`src/rtl/load_store_unit.sv`:
```
// load_store_unit: byte/half/word load-store between EX/MEM and a word-only data memory.
// Sub-word stores use read-modify-write; misaligned or illegal-size requests answer with resp_err.
module load_store_unit #(
    parameter int ADDR_W = 32
) (
    input  logic              clk,
    input  logic              rst_n,
    input  logic              req_valid,
    input  logic              req_we,
    input  logic [1:0]        req_size,
    input  logic              req_unsigned,
    input  logic [ADDR_W-1:0] req_addr,
    input  logic [31:0]       req_wdata,
    output logic              req_ready,
    output logic              resp_valid,
    output logic [31:0]       resp_rdata,
    output logic              resp_err,
    output logic [ADDR_W-1:0] mem_addr,
    output logic              mem_read,
    output logic              mem_write,
    output logic [31:0]       mem_wdata,
    input  logic [31:0]       mem_rdata
);
    typedef enum logic [1:0] {IDLE, RD, WR, ERR} state_t;
    state_t            state_q, state_d;
    logic [ADDR_W-1:0] addr_q, addr_d;
    logic [1:0]        size_q, size_d;
    logic              we_q, we_d, uns_q, uns_d;
    logic [31:0]       wdata_q, wdata_d, mem_wdata_q, mem_wdata_d, resp_rdata_q, resp_rdata_d;
    logic              resp_valid_q, resp_valid_d, resp_err_q, resp_err_d;
    logic              misaligned;
    logic [4:0]        sh;
    logic [31:0]       lane_mask, merged, rd_shift, load_data;

    assign misaligned = req_size == 2'b11 || (req_size == 2'b01 && req_addr[0])
                     || (req_size == 2'b10 && req_addr[1:0] != 2'b00);
    // Lane offset in bits; halfwords are aligned so addr[1:0]*8 also selects the half lane.
    assign sh        = {addr_q[1:0], 3'b000};
    assign lane_mask = (size_q == 2'b00 ? 32'h0000_00ff : 32'h0000_ffff) << sh;
    assign merged    = (mem_rdata & ~lane_mask) | ((wdata_q << sh) & lane_mask);
    assign rd_shift  = mem_rdata >> sh;
    assign load_data = size_q == 2'b00 ? {{24{~uns_q & rd_shift[7]}}, rd_shift[7:0]}
                     : size_q == 2'b01 ? {{16{~uns_q & rd_shift[15]}}, rd_shift[15:0]}
                     : mem_rdata;

    always_comb begin
        state_d      = state_q;
        addr_d       = addr_q;
        size_d       = size_q;
        we_d         = we_q;
        uns_d        = uns_q;
        wdata_d      = wdata_q;
        mem_wdata_d  = mem_wdata_q;
        resp_valid_d = 1'b0;
        resp_err_d   = 1'b0;
        resp_rdata_d = 32'h0;
        case (state_q)
            IDLE: if (req_valid) begin
                addr_d  = req_addr;
                size_d  = req_size;
                we_d    = req_we;
                uns_d   = req_unsigned;
                wdata_d = req_wdata;
                state_d = misaligned ? ERR : (req_we && req_size == 2'b10) ? WR : RD;
                if (!misaligned && req_we && req_size == 2'b10) mem_wdata_d = req_wdata;
            end
            RD: begin
                state_d = we_q ? WR : IDLE;
                if (we_q) mem_wdata_d = merged;
                resp_valid_d = ~we_q;
                resp_rdata_d = we_q ? 32'h0 : load_data;
            end
            WR: begin
                state_d      = IDLE;
                resp_valid_d = 1'b1;
            end
            ERR: begin
                state_d      = IDLE;
                resp_valid_d = 1'b1;
                resp_err_d   = 1'b1;
            end
        endcase
    end

    always_ff @(posedge clk or negedge rst_n) begin
        if (!rst_n) begin
            state_q      <= IDLE;
            addr_q       <= '0;
            size_q       <= 2'b00;
            we_q         <= 1'b0;
            uns_q        <= 1'b0;
            wdata_q      <= 32'h0;
            mem_wdata_q  <= 32'h0;
            resp_valid_q <= 1'b0;
            resp_err_q   <= 1'b0;
            resp_rdata_q <= 32'h0;
        end else begin
            state_q      <= state_d;
            addr_q       <= addr_d;
            size_q       <= size_d;
            we_q         <= we_d;
            uns_q        <= uns_d;
            wdata_q      <= wdata_d;
            mem_wdata_q  <= mem_wdata_d;
            resp_valid_q <= resp_valid_d;
            resp_err_q   <= resp_err_d;
            resp_rdata_q <= resp_rdata_d;
        end
    end

    assign req_ready  = state_q == IDLE;
    assign mem_read   = state_q == RD;
    assign mem_write  = state_q == WR;
    assign mem_addr   = {addr_q[ADDR_W-1:2], 2'b00};
    assign mem_wdata  = mem_wdata_q;
    assign resp_valid = resp_valid_q;
    assign resp_rdata = resp_rdata_q;
    assign resp_err   = resp_err_q;
endmodule

```
`config.mk`:
```
export PLATFORM = ihp-sg13g2
export DESIGN_NAME = load_store_unit
export DESIGN_NICKNAME = d
export VERILOG_FILES = /design/src/rtl/load_store_unit.sv
export SDC_FILE = /design/constraint.sdc
export NUM_CORES = 1
export LEC_CHECK = 0
export ABC_AREA = 1
export BUFFER_PORTS_ARGS = -buffer_cell sg13g2_buf_2
export CAP_MARGIN = 10
export CORE_MARGIN = 20
export CORE_UTILIZATION = 55
export CTS_BUF_LIST = sg13g2_buf_4
export DETAILED_ROUTE_END_ITERATION = 10
export PLACE_DENSITY = 0.94
export SLEW_MARGIN = 5
export SYNTH_ARGS = -nofsm -noshare
export SYNTH_HDL_FRONTEND = slang
export SYNTH_SLANG_ARGS = --single-unit
```
`constraint.sdc`:
```
create_clock -name clk -period 1.23 [get_ports clk]
set_input_delay 0.246 -clock clk [delete_from_list [all_inputs] [get_ports clk]]
set_output_delay 0.246 -clock clk [all_outputs]
set_load 0.02 [all_outputs]
```
==> results of run 1 <==
report_power, final:
part | switching, uW | total [uW] | internal [uW]
sequential | 613 | 8720 | 8110
combinational | 4620 | 7880 | 3270
clock | 1090 | 2540 | 1450
total | 6320 | 19100 | 12800
synth_stat cells (all sizes together):
master / n
nand2: 189
a22oi: 16
dfrbpq: 128
tielo: 1
nor2b: 20
nand2b: 12
nor2: 138
nor3: 10
o21ai: 38
a21oi: 69
nand4: 1
mux2: 41
nand3: 44
buf: 84
inv: 47
registers in the layout (all words and copies together), names as in the netlist:
| name | flops |
|---|---|
| addr_q | 32 |
| mem_wdata | 32 |
| resp_err | 1 |
| resp_rdata | 32 |
| resp_valid | 1 |
| size_q | 2 |
| state_q | 2 |
| uns_q | 1 |
| wdata_q | 24 |
| we_q | 1 |
through the flow:
step                cell area (sq um)  cells  utilization [%]
finish                          15690   1133            70.59
global route                    15690   1133            70.59
CTS                             15530   1122            69.90
detailed placement              14780   1073            66.53
global placement                14780   1073            66.53
floorplan                       12530    839                -
final timing paths:
path,start,endpoint,slack [ns],depth (start not counted)
setup reg to reg,size_q[0]$_DFFE_PN0P_,mem_wdata[29]$_DFFE_PN0P_,0.04,8
min in group asynchronous,rst_n,addr_q[23]$_DFFE_PN0P_,0.15,1
setup / recovery,size_q[0]$_DFFE_PN0P_,mem_wdata[29]$_DFFE_PN0P_,0.04,8
hold reg to reg,wdata_q[19]$_DFFE_PN0P_,wdata_q[19]$_DFFE_PN0P_,0.29,2
max in group asynchronous,rst_n,resp_rdata[0]$_DFF_PN0_,0.70,3
hold / removal,req_wdata[5],wdata_q[5]$_DFFE_PN0P_,0.04,3
cells by family after synthesis:
| kind of cell | count (synthesis) | synth area share [%] |
|---|---|---|
| AND/OR/NAND/NOR | 414 | 26.25 |
| buffers and inverters | 131 | 8.491 |
| flip-flops | 128 | 50.07 |
| AO/OA/AOI/OAI | 123 | 9.181 |
| multiplexers | 41 | 5.941 |
| other | 1 | 0.05796 |
critical path, cell delays in order (launching register included):
cell,delay [ns]
dfrbpq_1,0.19
nor2_1,0.14
nand2_1,0.14
nand2_2,0.08
buf_1,0.17
nor2b_1,0.07
nor2_1,0.14
nor2_1,0.08
nor2_1,0.06
what timing repair did:
item,4_1_cts,5_1_grt
gates resized for setup,7,11
endpoints found under the setup margin,1,33
hold endpoints to repair,0,5
hold buffers,0,5
pin swaps,0,1
setup buffers,0,6
layer usage:
layer	routed length [microns]	part of all wire, %
Metal5	34	0.11
Metal3	13360	43
Metal2	16190	52
Metal4	1504	4.8
cell type report:
cell class	instances	share of cell area (%)
sequential	128	40.01
clock buffer	49	4.534
timing repair buffer	329	20.29
multi-input combinational	578	33.13
inverter	47	1.943
tie	2	0.09254
==> out/qor.yml, run 1 <==
status:
  status: "finished, violations left"
  violations: "max-fanout violations"
worst_setup_path:
  worstPathMaxFanout: 7
  end_kind: "flop"
  crit_type: "flop to flop"
  cp.arrival_ns: 1.45
  worstSetupStartpointType: "flop"
  worstPathRequired_ns: 1.49
logic_synthesis:
  syn_inst: 838
  synthTopCellsByArea: "dfrbpq_1, nand2_1, nor2_1"
  yosys_warnings: 1
  netlist_area_sq_um: 12520
  ys_seq_area_share_pct: 50.07
  avgSynthCellArea_sq_um: 14.94
  ys_seq_elements: 128
  synth_top_cell_by_area: "dfrbpq_1"
  synth_top_cell_area_share_pct: 50.07
  synth_cell_type_count: 25
grt:
  grt_antenna_before_repair: 0
  grt_pass1_vias: 6545
  grtUsagemetal4_pct: 0.4821
  grt_max_degree: 17
  grt_pass1_wl_microns: 45780
  track_usage_pct: 11.23
  gr-total-overflow: 0
  grt_use_metal3_pct: 17.31
  busiest_layer: "Metal2"
  grtUsagemetal2_pct: 28.48
final_layout:
  fillers: 1025
  multi_input_area_sq_um: 5196
  fin_nets: 1238
  layout_common_cells: "buf_2, nand2_1, dfrbpq_1"
  drive_gt1_share_pct: 30.80
  final_common_cell: "buf_2"
  area_growth_pct: 25.25
  seqCellArea_sq_um: 6276
  num_antenna_cells: 0
worst_hold_path:
  hold_path_class: "primary input to flop"
floorplanning:
  die-area_sq_um: 36440
  nWellTaps: 0
  die_w_microns: 190.9
  row_count: 39
  die_height_microns: 190.9
  core_sq_um: 22220
  start_util_pct: 56.36
  io_pins: 204
run:
  maxCapViolCount: 0
clock_network:
  clockBufferDepth: 3
  cts_num_sinks: 128
  cts_buffers: 49
  cts_tree: "done"
  cts.clk_slew.worst_paths_ns: 0.04
  root_buffer: "buf_4"
  insertion_delay_ns: 0.39
  htree_levels: 5
route:
  avgViaCountPerCell: 5.853
  wl_per_cell_microns: 27.43
  finalWirelength_microns: 31080
  post-route-drc-count: 0
  drt.antenna.violating_nets: 0
  drt_first_iter_violations: 434
  dr.pass1.iters: 5
  num_vias: 6632
place:
  pre_cts_ws_ns: -0.05112
  placement.io_buffers: 201
  hpwl_microns: 24890
  place.gp.congestion: 0.5694
timing:
  fin_crit_ns: 1.192
  clock.fmax_ghz: 0.8392
  hold_viol: 0
  hold_ws_ns: 0.04381
  grt_setup_unrepaired: "true"
  fin_skew_ns: 0.009262
  timing.final.crit_share_pct: 96.88
  drv_fanout: 1
  setup_viol: 0
  setup_tns_ns: 0
  tightest_slew_ns: 0.2363
  setup_ws_ns: 0.03840
  drv_slew: 0
  max-slew-margin-rel_pct: 90.57
pwr:
  finalPower_uw: 19140
  power_per_cell_area_nw_per_um2: 1221
  peakVddDrop_uv: 35850
  p_leak_uw: 0.5262
Note: power is estimated with default switching activity, not from simulation.
==> inputs of run 2 (changes only) <==
Settings changed: CORE_UTILIZATION 55 to 49, PLACE_DENSITY 0.94 to 0.89.
Clock period 1.23 ns to 1.05 ns, I/O delays scaled along.
==> out/qor.yml, run 2 (synthesis gave the netlist of run 1 again) <==
timing:
  fin_crit_ns: 1.244
  fin_skew_ns: 0.02327
  grt_setup_unrepaired: "true"
  setup_ws_ns: -0.1939
  drv_fanout: 1
  clock.fmax_ghz: 0.8039
  hold_viol: 0
  tightest_slew_ns: 0.2608
  timing.final.crit_share_pct: 118.5
  setup_viol: 63
  setup_tns_ns: -3.842
  drv_slew: 0
  max-slew-margin-rel_pct: 89.60
route:
  post-route-drc-count: 0
  dr_wl_metal4_microns: 3346
  num_vias: 7460
  topRoutingLayerUsed: "Metal5"
  wl_metal2_microns: 18270
  drt_first_iter_violations: 548
  wl_per_cell_microns: 29.89
  avgViaCountPerCell: 6.040
  drt.antenna.violating_nets: 0
  wl_metal3_microns: 15210
  dr.pass1.iters: 5
  finalWirelength_microns: 36920
clock_network:
  htree_levels: 5
  clockBufferDepth: 3
  cts_num_sinks: 128
  cts_buffers: 49
  insertion_delay_ns: 0.40
  cts.clk_slew.worst_paths_ns: 0.05
  cts_tree: "done"
  root_buffer: "buf_4"
final_layout:
  fillers: 1000
  fin_util_pct: 72.90
  area_growth_pct: 43.77
  fin_nets: 1340
  final_common_cell: "buf_2"
  seqCellArea_sq_um: 6278
  multi_input_area_sq_um: 5621
  layout_common_cells: "buf_2, nand2_1, dfrbpq_1"
  num_antenna_cells: 0
  drive_gt1_share_pct: 40.89
worst_setup_path:
  crit_top_cell: "nor2_1"
  cp.arrival_ns: 1.51
  worstPathMaxFanout: 6
  rrSetupSlack_ns: -0.19
  timing.rr.start: "addr_q[0]$_DFFE_PN0P_"
  worstPathRequired_ns: 1.31
  worstPathCellList: "nor2_2, buf_2, buf_1, nand2_1, nand3_1, nor2_1, nor2_1, nor2_1, nor2_1"
  crit_path_max_incr_delay_ns: 0.25
  rr_endpoint: "mem_wdata[20]$_DFFE_PN0P_"
  worstSetupStartpoint: "addr_q[0]$_DFFE_PN0P_"
  endpoint: "mem_wdata[20]$_DFFE_PN0P_"
  end_kind: "flop"
  crit_slowest_cell: "dfrbpq_2"
  worstSetupStartpointType: "flop"
  crit_type: "flop to flop"
  r2r_cells: 9
pwr:
  power_per_cell_area_nw_per_um2: 1412
  p_leak_uw: 0.6007
  peakVddDrop_uv: 25240
floorplanning:
  die-area_sq_um: 39950
  row_count: 41
  nWellTaps: 0
  io_pins: 204
  die_height_microns: 199.9
  start_util_pct: 50.71
  core_sq_um: 24700
  die_w_microns: 199.9
place:
  placement.io_buffers: 201
  hpwl_microns: 25780
  place.gp.congestion: 0.5986
grt:
  grt_antenna_before_repair: 0
  grt_pass1_wl_microns: 48900
  gr-total-overflow: 0
  grt_pass1_vias: 6815
  track_usage_pct: 10.93
  grt_max_degree: 17
worst_hold_path:
  hold_path_class: "primary input to flop"
status:
  violations: "max-fanout violations, negative setup slack"
  status: "finished, violations left"
run:
  maxCapViolCount: 0
## run 2: cell count changes in the layout (fill, tap and decap cells not counted), sizes merged
cell,change
buf,+50
dlygate4sd3,+52
## run 2: how the worst min path moves through the flow
stage	cells past startpoint	from	slack, ns	endpoint
floorplan	2	wdata_q[16]$_DFFE_PN0P_	0.27	wdata_q[16]$_DFFE_PN0P_
global placement	2	wdata_q[19]$_DFFE_PN0P_	0.28	wdata_q[19]$_DFFE_PN0P_
detailed placement	2	mem_wdata[10]$_DFFE_PN0P_	0.28	mem_wdata[10]$_DFFE_PN0P_
CTS	2	req_addr[17]	0.0008	addr_q[17]$_DFFE_PN0P_
global route	2	req_wdata[9]	-0.002	wdata_q[9]$_DFFE_PN0P_
finish	2	req_wdata[9]	0.02	wdata_q[9]$_DFFE_PN0P_
## run 2: layout make-up
cell class                 count  share of cell area, %
sequential                   128                  34.87
tie                            2                0.08062
inverter                      47                  1.733
timing repair buffer         431                  28.15
clock buffer                  49                  3.950
multi-input combinational    578                  31.22
## run 2: repair_timing
item	in CTS	in global routing
hold buffers	33	24
gates resized for setup	41	159
endpoints found under the setup margin	59	115
endpoints found under the hold margin	33	24
setup buffers	10	23
pin swaps	4	83
## run 2: worst max-delay path: cells and delay by family, from the launching register on
kind                   cells  cell delay, ns
buffers and inverters      2            0.28
DFF                        1            0.25
and+or+nand+nor            7            0.57
## run 2: layer usage
metal / up-vias / track usage, %
Metal1: 3578 / -
Metal2: 3395 / 27.42
Metal3: 475 / 16.81
Metal4: 12 / 0.7388
Metal5: - / 0
## run 2: power by group
part	switching, uW	internal, uW	total (uW)
registers	822	9500	10300
clock network	1350	1700	3050
logic	6420	5630	12000
## run 2: stage by stage
step | setup WS, ns | std cells | hold WS, ns | total power, uW | area (sq um)
after detailed placement | -0.1632 | 1101 | 0.2809 | 19950 | 15190
after floorplan | 0.01765 | 839 | 0.2680 | 15970 | 12530
after global routing | -0.2310 | 1235 | -0.002185 | 26630 | 18000
after CTS | -0.1444 | 1191 | 0.0007508 | 23510 | 16740
final | -0.1939 | 1235 | 0.01816 | 25420 | 18000
after global placement | -0.1192 | 1100 | 0.2785 | 19640 | 15180
